[config.mk]
export PLATFORM = asap7
export DESIGN_NAME = fetch_unit
export DESIGN_NICKNAME = d
export VERILOG_FILES = /design/src/rtl/cpu_pkg.sv /design/src/rtl/sync_fifo.sv /design/src/rtl/fetch_unit.sv
export SDC_FILE = /design/constraint.sdc
export NUM_CORES = 1
export LEC_CHECK = 0
export BUFFER_PORTS_ARGS = -buffer_cell BUFx2_ASAP7_75t_R
export CORE_MARGIN = 1
export CORE_UTILIZATION = 35
export CORNER = BC
export DETAILED_ROUTE_END_ITERATION = 10
export SLEW_MARGIN = 20
export SYNTH_ARGS = -nofsm -noshare
export SYNTH_HDL_FRONTEND = slang
export SYNTH_SLANG_ARGS = --single-unit
[constraint.sdc]
# times in ps, capacitances in fF
create_clock -name clk -period 310 [get_ports clk]
set_input_delay 15.5 -clock clk [delete_from_list [all_inputs] [get_ports clk]]
set_output_delay 15.5 -clock clk [all_outputs]
set_load 1 [all_outputs]
[src/rtl/cpu_pkg.sv]
// Shared CPU definitions: default datapath widths, opcode encodings and the
// canonical no-op word.
package cpu_pkg;

    localparam int DEFAULT_ADDR_W = 11;
    localparam int DEFAULT_DATA_W = 32;

    // Opcode lives in instr[31:29]
    localparam logic [2:0] LOAD     = 3'b111;
    localparam logic [2:0] STORE    = 3'b110;
    localparam logic [2:0] BRANCH   = 3'b101;
    localparam logic [2:0] ADD      = 3'b100;
    localparam logic [2:0] SUBTRACT = 3'b011;
    localparam logic [2:0] AND      = 3'b010;
    localparam logic [2:0] OR       = 3'b001;
    localparam logic [2:0] NOOP     = 3'b000;

    localparam logic [31:0] NOOP_INSTR = 32'h0;

endpackage

[src/rtl/sync_fifo.sv]
// Single-clock FIFO with synchronous flush; simultaneous push and pop are
// both honoured, including push into a full FIFO that is popping.
module sync_fifo #(
    parameter int WIDTH = 8,
    parameter int DEPTH = 4,
    localparam int PTR_W = $clog2(DEPTH),
    localparam int CNT_W = $clog2(DEPTH + 1)
) (
    input  logic             clk,
    input  logic             reset,
    input  logic             flush,
    input  logic             push,
    input  logic             pop,
    input  logic [WIDTH-1:0] wdata,
    output logic [WIDTH-1:0] rdata,
    output logic             full,
    output logic             empty,
    output logic [CNT_W-1:0] count
);

    logic [WIDTH-1:0] mem [DEPTH];
    logic [PTR_W-1:0] wr_ptr;
    logic [PTR_W-1:0] rd_ptr;
    logic             do_push;
    logic             do_pop;

    function automatic logic [PTR_W-1:0] next_ptr(input logic [PTR_W-1:0] ptr);
        return (ptr == PTR_W'(DEPTH - 1)) ? '0 : ptr + 1'b1;
    endfunction

    assign full    = (count == CNT_W'(DEPTH));
    assign empty   = (count == '0);
    assign do_pop  = pop && !empty;
    assign do_push = push && (!full || do_pop);
    assign rdata   = mem[rd_ptr];

    // NOTE: non-blocking assignments so every register samples pre-edge values.
    always_ff @(posedge clk) begin
        if (reset || flush) begin
            wr_ptr <= '0;
            rd_ptr <= '0;
            count  <= '0;
        end else begin
            if (do_push) wr_ptr <= next_ptr(wr_ptr);
            if (do_pop)  rd_ptr <= next_ptr(rd_ptr);
            count <= count + CNT_W'(do_push) - CNT_W'(do_pop);
        end
    end

    // NOTE: storage is not reset; count/pointers alone define which entries are valid.
    always_ff @(posedge clk) begin
        if (do_push) mem[wr_ptr] <= wdata;
    end

endmodule

[src/rtl/fetch_unit.sv]
// Instruction fetch stage: issues word reads to instruction memory, buffers
// responses with their PC, and hands them to decode; redirects flush and drop.
module fetch_unit
    import cpu_pkg::*;
#(
    parameter int                ADDR_W          = DEFAULT_ADDR_W,
    parameter int                DATA_W          = DEFAULT_DATA_W,
    parameter int                FIFO_DEPTH      = 4,
    parameter int                MAX_OUTSTANDING = 2,
    parameter logic [ADDR_W-1:0] RESET_PC        = '0
) (
    input  logic              clk,
    input  logic              reset,
    output logic              imem_req,
    output logic [ADDR_W-1:0] imem_addr,
    input  logic              imem_gnt,
    input  logic              imem_rvalid,
    input  logic [DATA_W-1:0] imem_rdata,
    input  logic              redirect_valid,
    input  logic [ADDR_W-1:0] redirect_addr,
    output logic              instr_valid,
    output logic [DATA_W-1:0] instr,
    output logic [ADDR_W-1:0] instr_pc,
    input  logic              instr_ready
);

    localparam int FIFO_W = ADDR_W + DATA_W;
    localparam int FCNT_W = $clog2(FIFO_DEPTH + 1);
    localparam int OCNT_W = $clog2(MAX_OUTSTANDING + 1);

    logic [ADDR_W-1:0] fetch_pc;
    logic [OCNT_W-1:0] live;
    logic [OCNT_W-1:0] drop;
    logic              issue;
    logic              rsp_drop;
    logic              rsp_live;

    logic [FIFO_W-1:0] fifo_rdata;
    logic [FCNT_W-1:0] fifo_count;
    logic              fifo_full;
    logic              fifo_empty;
    logic              fifo_pop;

    logic [ADDR_W-1:0] pcq_head;
    logic [OCNT_W-1:0] pcq_count;
    logic              pcq_full;
    logic              pcq_empty;
    logic              pcq_pop;

    // NOTE: every always_comb output gets a default first so no latch is inferred.
    always_comb begin
        imem_req = 1'b0;
        rsp_drop = 1'b0;
        rsp_live = 1'b0;
        if (!reset) begin
            imem_req = !redirect_valid
                    && (int'(fifo_count) + int'(live) < FIFO_DEPTH)
                    && (int'(live) + int'(drop) < MAX_OUTSTANDING);
            // Stale reads are always older than live ones, so drops are consumed first
            rsp_drop = imem_rvalid && (drop != '0 || (redirect_valid && live != '0));
            rsp_live = imem_rvalid && !redirect_valid && drop == '0 && live != '0;
        end
    end

    assign imem_addr = reset ? RESET_PC : fetch_pc;
    assign issue     = imem_req && imem_gnt;
    assign pcq_pop   = rsp_drop || rsp_live;

    always_ff @(posedge clk) begin
        if (reset) begin
            fetch_pc <= RESET_PC;
            live     <= '0;
            drop     <= '0;
        end else if (redirect_valid) begin
            fetch_pc <= redirect_addr;
            live     <= '0;
            drop     <= drop + live + OCNT_W'(issue) - OCNT_W'(rsp_drop);
        end else begin
            if (issue) fetch_pc <= fetch_pc + 1'b1;
            live <= live + OCNT_W'(issue) - OCNT_W'(rsp_live);
            drop <= drop - OCNT_W'(rsp_drop);
        end
    end

    // Tracks the PC of every granted read, live or marked for drop
    sync_fifo #(.WIDTH(ADDR_W), .DEPTH(MAX_OUTSTANDING)) u_pc_queue (
        .clk   (clk),
        .reset (reset),
        .flush (1'b0),
        .push  (issue),
        .pop   (pcq_pop),
        .wdata (fetch_pc),
        .rdata (pcq_head),
        .full  (pcq_full),
        .empty (pcq_empty),
        .count (pcq_count)
    );

    assign fifo_pop = instr_valid && instr_ready;

    sync_fifo #(.WIDTH(FIFO_W), .DEPTH(FIFO_DEPTH)) u_prefetch (
        .clk   (clk),
        .reset (reset),
        .flush (redirect_valid),
        .push  (rsp_live),
        .pop   (fifo_pop),
        .wdata ({pcq_head, imem_rdata}),
        .rdata (fifo_rdata),
        .full  (fifo_full),
        .empty (fifo_empty),
        .count (fifo_count)
    );

    assign instr_valid = !reset && !fifo_empty;
    assign instr       = instr_valid ? fifo_rdata[DATA_W-1:0] : DATA_W'(NOOP_INSTR);
    assign instr_pc    = instr_valid ? fifo_rdata[FIFO_W-1 -: ADDR_W] : '0;

    a_rvalid_expected: assert property (@(posedge clk) disable iff (reset)
        imem_rvalid |-> (live != '0 || drop != '0));
    a_fifo_room: assert property (@(posedge clk) disable iff (reset)
        !(rsp_live && fifo_full && !fifo_pop));
    a_pcq_tracks: assert property (@(posedge clk) disable iff (reset)
        int'(pcq_count) == int'(live) + int'(drop));
    a_pcq_no_overflow: assert property (@(posedge clk) disable iff (reset)
        !(issue && pcq_full));
    a_pcq_no_underflow: assert property (@(posedge clk) disable iff (reset)
        !(pcq_pop && pcq_empty));

endmodule

# Yosys cells after proc, flatten, opt, wreduce, memory -nomap -nowiden
# Memories as Yosys holds them, arrays and structs flattened. A register that Yosys moved wholly into a read port is not among the register bits.
# Index checks and enable logic that the tools add are counted.
word_totals:
  reg_bits: 26
  romBits: 0
  ramBits: 194
  elab_cells: 87
  n_memories: 2
  latchBits: 0
  input_bits: 49
classes:
  n_eq_ne: 4
  bitwise: 0
  shifts: 0
  n_reduce_logical: 32
  n_mul: 0
  add_sub_neg: 17
  order_cmp: 2
  n_mux: 21
  div_mod_pow: 0
memory_table:
  columns: ["memory", "depth", "word_bits", "read_ports", "rd_clocked_by_memory_dff", "wr", "line", "rtl"]
  rows:
  - ["u_prefetch.mem", 4, 43, 1, 1, 1, "sync_fifo.sv:21", "logic [WIDTH-1:0] mem [DEPTH];"]
  - ["u_pc_queue.mem", 2, 11, 1, 1, 1, "sync_fifo.sv:21", null]
op_table:
  columns: ["op", "n"]
  rows:
  - ["$mux W11", 4]
  - ["$mux W32", 1]
  - ["$logic_and A1 B1 Y1", 14]
  - ["$add A11 B1 Y11 const B", 1]
  - ["$mux W1", 11]
  - ["$mux W2", 5]
  - ["$sub A2 B1 Y2", 4]
  - ["$add A2 B1 Y2", 3]
  - ["$eq A2 B2 Y1 const B", 3]
  - ["$logic_not A1 Y1", 6]
  - ["$reduce_bool A2 Y1", 3]
  - ["$logic_or A1 B1 Y1", 5]
  - ["$add A2 B1 Y2 const B", 2]
  - ["$add A3 B2 Y4", 1]
  - ["$logic_not A2 Y1", 2]
  - ["$lt A4 B3 Y1 const B", 1]
  - ["$add A2 B2 Y3", 1]
  - ["$add A3 B1 Y3", 1]
  - ["$eq A3 B3 Y1 const B", 1]
  - ["$logic_not A3 Y1", 1]
  - ["$lt A3 B2 Y1 const B", 1]
  - ["$sub A3 B1 Y3", 1]
  - ["$add A1 B1 Y1 const B", 2]
  - ["$add A2 B2 Y2", 1]
  - ["$reduce_or A2 Y1", 1]

# Logic depth before layout (Yosys ltp)
# Gate-level depths: netlist of the first run.
depth:
  ltp_word: 11
  depth_mapped: 10
  ltp_nobuf: 9

# Cells and area by module
# Synthesis of the first run repeated with hierarchy kept, for this count alone.
unflattened:
  cells_unflattened: 1278
  area_unflattened_um2: 160.832
modules_own_cells:
  columns: ["mod", "cells_each", "area_per_inst_um2", "n_inst"]
  rows:
  - ["sync_fifo at u_prefetch", 952, 121.772, 1]
  - ["fetch_unit", 187, 20.587, 1]
  - ["sync_fifo at u_pc_queue", 139, 18.473, 1]

# Least setup slack after synthesis of the first run
# No wires, ideal clock.
synth_timing:
  path_type: "register to register"
  start: "register drop[1]"
  end: "register drop[1]"
  period_less_slack_ps: 263.8
  setup_ps: 6.9
  path_slack_ps: 46.2
  path_stages_with_launch: 11
  arrival_ps: 256.9
  required_ps: 303.1
  cell_sequence: "DFFHQNx1 > BUFx3 > AND3x1 > AND3x1 > AND2x2 > INVx2 > FAx1 > XNOR2x2 > OA211x2 > AO21x1 > OA21x2"
synth_between:
  elab_chain_len: 8
  word_cells_on_any_way: 14
  cone_classes: "5 x add/sub; 1 x order compare; 3 x mux; 5 x reduce/logical"
synth_lines:
  columns: ["element", "line", "rtl"]
  rows:
  - ["start: declaration", "fetch_unit.sv:33", "logic [OCNT_W-1:0] drop;"]
  - ["start signal: assignment", "fetch_unit.sv:77", "drop <= drop + live + OCNT_W'(issue) - OCNT_W'(rsp_drop);"]
  - ["start signal: assignment", "fetch_unit.sv:81", "drop <= drop - OCNT_W'(rsp_drop);"]
  - ["$add A2 B2 Y3", "fetch_unit.sv:58", "&& (int'(live) + int'(drop) < MAX_OUTSTANDING);"]
  - ["$lt A3 B2 Y1", "fetch_unit.sv:58", null]
  - ["$logic_and A1 B1 Y1", "fetch_unit.sv:58", null]
  - ["$mux W1", "fetch_unit.sv:55", "if (!reset) begin"]
  - ["$logic_and A1 B1 Y1", "fetch_unit.sv:66", "assign issue = imem_req && imem_gnt;"]
  - ["$add A2 B1 Y2", "fetch_unit.sv:77", null]
  - ["$sub A2 B1 Y2", "fetch_unit.sv:77", null]
  - ["$mux W2 (*)", "fetch_unit.sv:74", "end else if (redirect_valid) begin"]
# Every way passes the cells marked *; elsewhere a longest branch is shown, timed or not.
# A chain may end at the register's enable or synchronous reset.

# Worst setup path in the final report of the first run
layout_timing:
  start: "register u_prefetch.count[0]"
  end: "register drop[1]"
layout_between:
  elab_chain_len: 9
layout_lines:
  columns: ["element", "line", "rtl"]
  rows:
  - ["start: declaration", "sync_fifo.sv:18", "output logic [CNT_W-1:0] count"]
  - ["start signal: assignment", "sync_fifo.sv:46", "count <= count + CNT_W'(do_push) - CNT_W'(do_pop);"]
  - ["$add A3 B2 Y4", "fetch_unit.sv:57", "&& (int'(fifo_count) + int'(live) < FIFO_DEPTH)"]
  - ["$lt A4 B3 Y1", "fetch_unit.sv:57", null]
  - ["$logic_and A1 B1 Y1", "fetch_unit.sv:57", null]
  - ["$logic_and A1 B1 Y1", "fetch_unit.sv:58", null]
  - ["$mux W1", "fetch_unit.sv:55", null]
  - ["$logic_and A1 B1 Y1", "fetch_unit.sv:66", null]
  - ["$add A2 B1 Y2", "fetch_unit.sv:77", null]
  - ["$sub A2 B1 Y2", "fetch_unit.sv:77", null]
  - ["$mux W2", "fetch_unit.sv:74", null]
# No other way between the ends.

==> qor.yml, run 1 <==
status:
  status: "finished clean"
final_layout:
  multi_input_area_um2: 77.2
  layout-drive-gt1-share_pct: 50.8
  layout.nets: 1546
  seqCellArea_um2: 65.1
  n_fill_cell: 2157
  syn_to_final_growth_pct: 17.5
  design_area_um2: 185
  n_antenna_cell: 0
clock_tree:
  cts_max_level: 1
  cts_setup_buffers: 0
  cts_sinks: 223
  root_buffer: "BUFx4"
  post_cts_resized: 0
  cts_made_buffers: 27
  clkSlewWorstSetupHoldPaths_ps: 12
  clk_path_buf_depth: 3
  cts_hold_buf: 220
  clock_latency_ps: 73
  cts_tree: "built"
worst_setup_path:
  crit_top_cell: "BUFx2"
  slowest_stage: "DFFHQNx1"
  cp.arrival_ps: 352
  crit_family: "simple AND/OR/NAND/NOR gates"
  critPathMaxFanout: 14
  reg2reg_to: "drop[1]$_SDFF_PP0_"
  crit_chain: "OR2x2 -> AO21x1 -> AND2x2 -> INVx2 -> FAx1 -> XNOR2x2 -> INVx1 -> AND4x1 -> BUFx2 -> OA21x2 -> BUFx2"
  crit_required_ps: 375
  end_kind: "flop"
  max_stage_delay_ps: 47
  r2r_start: "u_prefetch.count[0]$_SDFF_PP0_"
  r2r_cells: 11
  cp.buffers_inverters: 4
  crit_end: "drop[1]$_SDFF_PP0_"
  crit_type: "reg -> reg"
  startpoint: "u_prefetch.count[0]$_SDFF_PP0_"
  reg2reg_slack_ps: 23
  cp.depth: 11
  crit_path_start_kind: "flop"
power_and_ir_drop:
  swShare_pct: 23.7
  power_density_nw_per_um2: 13500
  p_clk_share_pct: 35.1
  report.power.total_mw: 2.51
  seqPwrFrac_pct: 50.6
  power_frac_comb_pct: 14.3
  leakagePower_nw: 128
  internal_power_mw: 1.91
  ir_drop_mv: 5.46
  p_sw_mw: 0.593
logic_synthesis:
  syn-instance-count: 1213
  synth-seq-cells: 223
  syn_avg_cell_area_um2: 0.130
  synth_nets: 1264
  yosys_warnings: 1
  seq_area_frac_synth_pct: 41.3
  yosysUniqueCellTypes: 33
  netlist_area_um2: 157
placement:
  place_area_um2: 163
  placement.io_buffers: 104
  place.gp.congestion: 0.515
  dp_hpwl_um: 1890
global_routing:
  grt_pass1_wl_um: 5050
  grt_max_degree: 93
  grt.overflow.total: 0
  grt_pass1_vias: 10500
  grt_use_total_pct: 6.96
sta:
  period_share_pct: 92.4
  rsz0062_at_grt: "false"
  finalMaxSlewViolations: 0
  tns_ps: 0
  relSlewSlack_pct: 56.5
  finalHoldViolCount: 0
  fin_worst_skew_ps: 5.95
  min_period_ps: 287
  fmax_mhz: 3490
  worst_pin_slew_ps: 139
  setup_violations: 0
hold_path:
  hold_start: "reset"
  hold_path.class: "in -> reg"
  min_path_cells: 6
route:
  wl_per_cell_um: 1.88
  ant_nets: 0
  drc: 0
  vias: 11300
  first_iter_violations: 153
  routed_via_density: 6.73
  routed_wl_um: 3140
  drt-pass1-iter-count: 5
run:
  cap_violations: 0
die:
  rows: 78
  die_y_um: 23.2
  initial_core_util_pct: 35.3
  dieArea_um2: 539
  pin_count: 105
  core-area_um2: 446
  dieWidth_um: 23.2
cells in the mapped netlist (all sizes together):
library cell / instances / area [µm²]
OA21: 247 / 25.2
NAND3: 2 / 0.321
AO22: 4 / 0.525
OA211: 96 / 11.2
NAND2: 276 / 24.1
DFFHQN: 223 / 65.0
INV: 124 / 5.44
AOI21: 23 / 2.68
AO211: 1 / 0.233
OR3: 14 / 1.22
AOI211: 2 / 0.350
AO32: 8 / 0.933
OR2: 3 / 0.262
OAI21: 8 / 0.933
NOR2: 18 / 1.57
XOR2: 1 / 0.160
OR5: 5 / 0.583
FA: 2 / 0.408
AND3: 22 / 1.92
AO21: 5 / 0.437
AND4: 7 / 0.714
AND5: 4 / 0.467
OR4: 2 / 0.204
AND2: 12 / 1.05
XNOR2: 8 / 1.28
BUF: 94 / 9.91
AO221: 1 / 0.146
AOI22: 1 / 0.146
worst min-delay path: cells and delay by family:
| kind | cells | cell delay [ps] |
|---|---|---|
| compound gates | 1 | 6 |
| buf+inv | 5 | 70 |
flip-flops by register name (all words and copies together), names as in the netlist, named ones only:
register and count:
u_pc_queue.wr_ptr 1, u_pc_queue.mem 22, fetch_pc 11, drop 2, u_prefetch.wr_ptr 2, u_prefetch.rd_ptr 2, u_prefetch.mem 172, u_pc_queue.rd_ptr 1
u_prefetch.count 3, live 2, u_pc_queue.count 2
layout make-up:
cell class | count | share of cell area, %
multi-input cells | 772 | 41.7
flip-flops and latches | 223 | 35.2
repair buffers | 347 | 14.2
clock buffers | 48 | 3.45
inverters | 124 | 2.94
well taps | 156 | 2.46
clock inverters | 1 | 0.0394
per-layer routing:
metal	share of wire [%]	track usage, %	wire [µm]
M3	47	13.9	1480
M2	44	17.0	1370
M6	0	0	0
M7	0	0	0
M4	6.5	1.60	205
M5	2.4	1.33	75
per-stage QoR:
stage	utilization, %	std cells	hold slack (ps)	setup slack (ps)
6_report	41.5	1671	7.18	23.4
3_5_place_dp	36.5	1402	32.5	39.7
5_1_grt	41.5	1671	1.87	15.4
3_3_place_gp	36.5	1402	32.5	42.4
2_1_floorplan	-	1213	17.8	46.2
4_1_cts	41.5	1671	0.143	26.1
cell families after synthesis:
group	Yosys count	synth area share, %
compound gates	396	27.2
xor+xnor	9	0.916
fa+ha+maj	2	0.259
buf+inv	218	9.75
flops	223	41.3
simple gates	365	20.6
worst min path at each step:
| stage | endpoint | slack (ps) |
|---|---|---|
| after CTS | fetch_pc[3]$_SDFFE_PP0P_ | 0.1 |
| after floorplan | fetch_pc[3]$_SDFFE_PP0P_ | 18 |
| after global placement | fetch_pc[3]$_SDFFE_PP0P_ | 33 |
| after global routing | fetch_pc[3]$_SDFFE_PP0P_ | 2 |
| final | drop[0]$_SDFF_PP0_ | 7 |
| after detailed placement | fetch_pc[3]$_SDFFE_PP0P_ | 33 |
power by group through the flow:
stage	Combinational, mW	Clock [mW]	Sequential, mW
floorplan	0.260	0	1.30
detailed placement	0.298	0	1.30
global placement	0.296	0	1.30
finish	0.357	0.880	1.27
global route	0.375	0.932	1.27
CTS	0.357	0.897	1.27
layout by cell type (no fill, tap or decap), drive strengths merged, types with 2 or more instances in the layout:
| cell | n |
|---|---|
| OR5 | 5 |
| AND3 | 22 |
| DFFHQN | 223 |
| AO21 | 5 |
| XNOR2 | 8 |
| AND2 | 12 |
| OA211 | 96 |
| AO32 | 8 |
| BUF | 395 |
| INV | 125 |
| NAND2 | 276 |
| AO22 | 4 |
| NOR2 | 18 |
| AOI21 | 23 |
| OR4 | 2 |
| OAI21 | 8 |
| OA21 | 247 |
| AND5 | 4 |
| OR2 | 3 |
| FA | 2 |
| OR3 | 14 |
| NAND3 | 2 |
| AOI211 | 2 |
| AND4 | 7 |
Note: power is estimated with default switching activity, not from simulation.
==> run 2, diff against run 1 <==
==> constraint.sdc (replaced) <==
# times in ps, capacitances in fF
create_clock -name clk -period 310 [get_ports clk]
set_input_delay 31 -clock clk [delete_from_list [all_inputs] [get_ports clk]]
set_output_delay 31 -clock clk [all_outputs]
set_load 1 [all_outputs]
==> run 2 against run 1 <==
Effect of this change: the run now ends with setup timing unresolved; register-to-register slack gained 9 ps; sequential share of layout area increased by 0.82 points; critical path type is now reg -> out; count of clock-buffer cells in the layout is 2 lower; maximum frequency shrank 9.1%.
==> qor.yml, run 2 (synthesized netlist as in run 1, its figures left out) <==
global_routing:
  grt.overflow.total: 0  # unchanged
  grt_max_degree: 92  # was 93
  grt_pass1_vias: 9993  # was 10,500
  grt_use_total_pct: 6.79  # was 6.96%
  grt_pass1_wl_um: 4910  # was 5050 µm
final_layout:
  layout_commonest_cell: "BUFx2"  # unchanged
  n_fill_cell: 2181  # was 2,157
  largest_register_ffs: 172  # unchanged
  design_area_um2: 181  # was 185 µm²
  layout-drive-gt1-share_pct: 48.9  # was 50.8%
  fin_cells: 1614  # was 1,671
  largest_register: "u_prefetch.mem"  # unchanged
  layout.nets: 1490  # was 1,546
  largestRegisters: "u_prefetch.mem: 172 flops, u_pc_queue.mem: 22 flops, fetch_pc: 11 flops"  # unchanged
  final_cell_mix: "BUFx2, NAND2x1, OA21x2"  # unchanged
  n_antenna_cell: 0  # unchanged
  syn_to_final_growth_pct: 14.8  # was 17.5%
route:
  wl_per_cell_um: 1.89  # was 1.88 µm
  vias: 10800  # was 11,300
  ant_nets: 0  # unchanged
  routed_via_density: 6.69  # was 6.73
  drc: 0  # unchanged
  first_iter_violations: 244  # was 153
  drt-pass1-iter-count: 3  # was 5
  routed_wl_um: 3040  # was 3140 µm
worst_setup_path:
  crit_path_start_kind: "flop"  # unchanged
  crit_chain: "BUFx8 -> OA211x2 -> OA21x2 -> BUFx2"  # was OR2x2 -> AO21x1 -> AND2x2 -> INVx2 -> FAx1 -> XNOR2x2 -> INVx1 -> AND4x1 -> BUFx2 -> OA21x2 -> BUFx2
  max_stage_delay_ps: 52  # was 47 ps
  crit_family: "compound AO/OA/AOI/OAI gates"  # was simple AND/OR/NAND/NOR gates
  critPathMaxFanout: 91  # was 14
  crit_type: "reg -> out"  # was reg -> reg
  slowest_stage: "DFFHQNx3"  # was DFFHQNx1
  cp.buffers_inverters: 2  # was 4
  cp.arrival_ps: 284  # was 352 ps
  crit_required_ps: 279  # was 375 ps
  reg2reg_slack_ps: 33  # was 23 ps
  end_kind: "primary output"  # was flop
placement:
  place.gp.congestion: 0.523  # was 0.515
  placed_cells: 1404  # was 1,402
  dp_hpwl_um: 1920  # was 1890 µm
  placement.io_buffers: 104  # unchanged
  place_area_um2: 162  # was 163 µm²
die:
  rows: 78  # unchanged
  die_y_um: 23.2  # unchanged
  core-area_um2: 446  # unchanged
  dieArea_um2: 539  # unchanged
  initial_core_util_pct: 35.3  # unchanged
  dieWidth_um: 23.2  # unchanged
  pin_count: 105  # unchanged
hold_path:
  hold_path.class: "in -> reg"  # unchanged
sta:
  fmax_mhz: 3170  # was 3490 MHz
  setup_ws_ps: -5.40  # was 23.4 ps
  finalMaxSlewViolations: 0  # unchanged
  min_period_ps: 315  # was 287 ps
  relSlewSlack_pct: 51.3  # was 56.5%
  finalHoldViolCount: 0  # unchanged
  rsz0062_at_grt: "false"  # unchanged
  period_share_pct: 102  # was 92.4%
  fin_worst_skew_ps: 6.10  # was 5.95 ps
  setup_violations: 11  # was 0
  worst_pin_slew_ps: 156  # was 139 ps
  hold_slack_ps: 7.99  # was 7.18 ps
run:
  cap_violations: 0  # unchanged
clock_tree:
  cts_max_level: 1  # unchanged
  root_buffer: "BUFx4"  # unchanged
  clock_latency_ps: 74  # was 73 ps
  cts_tree: "built"  # unchanged
  cts_sinks: 223  # unchanged
  clkSlewWorstSetupHoldPaths_ps: 12  # about the same
  cts_setup_buffers: 0  # unchanged
  clk_path_buf_depth: 3  # unchanged
  cts_made_buffers: 27  # unchanged
power_and_ir_drop:
  leakagePower_nw: 126  # was 128 nW
  power_density_nw_per_um2: 13800  # was 13,500 nW/µm²
  report.power.total_mw: 2.50  # was 2.51 mW
  ir_drop_mv: 5.66  # was 5.46 mV
status:
  status: "finished, violations left"  # was finished clean
  violations: "setup timing"
run 2: worst paths after layout:
check	from	endpoint	cells after the start
hold / removal	redirect_addr[2]	fetch_pc[2]$_SDFFE_PP0P_	5
setup / recovery	flop	instr[30]	4
setup reg to reg	drop[1]$_SDFF_PP0_	drop[1]$_SDFF_PP0_	10
hold reg to reg	u_pc_queue.mem[0][9]$_DFFE_PP_	u_pc_queue.mem[0][9]$_DFFE_PP_	1
run 2: report_power, final:
group / internal [mW] / switching [mW]
combinational: 0.209 / 0.133
sequential: 1.20 / 0.0655
clock: 0.494 / 0.394
run 2: metal layers:
metal  GRT usage, %  vias to the layer above  routed length (µm)  part of all wire, %
M1                -                     4487                   -                    -
M2             16.7                     5885                1340                   44
M3             13.4                      350                1430                   47
M4             1.66                       82                 189                  6.2
M5             1.24                        0                  79                  2.6
M6                0                        0                   0                    0
M7                0                        -                   0                    0
run 2: cell type report:
cell class | instances | area, µm² | share of cell area (%)
timing repair buffer | 291 | 22.1 | 12.2
sequential | 223 | 65.1 | 36.0
clock inverter | 2 | 0.190 | 0.105
clock buffer | 46 | 6.31 | 3.49
inverter | 124 | 5.44 | 3.01
tap | 156 | 4.55 | 2.52
multi-input combinational | 772 | 77.2 | 42.7
run 2: repair_timing:
action,CTS,global route
setup endpoints to repair,0,20
hold endpoints to repair,145,1
hold buffers,161,1
resized for setup,0,1
run 2: worst min-delay path: cells and delay by family:
family / cells / cell delay (ps)
buffers and inverters: 3 / 34
AO/OA/AOI/OAI: 2 / 27
run 2: through the flow:
stage / setup WS (ps) / utilization, % / setup TNS [ps]
floorplan: 46.2 / - / 0
global placement: 40.2 / 36.4 / 0
detailed placement: 37.0 / 36.4 / 0
CTS: 10.3 / 40.5 / 0
global route: 0.149 / 40.6 / 0
finish: -5.40 / 40.6 / -33.5
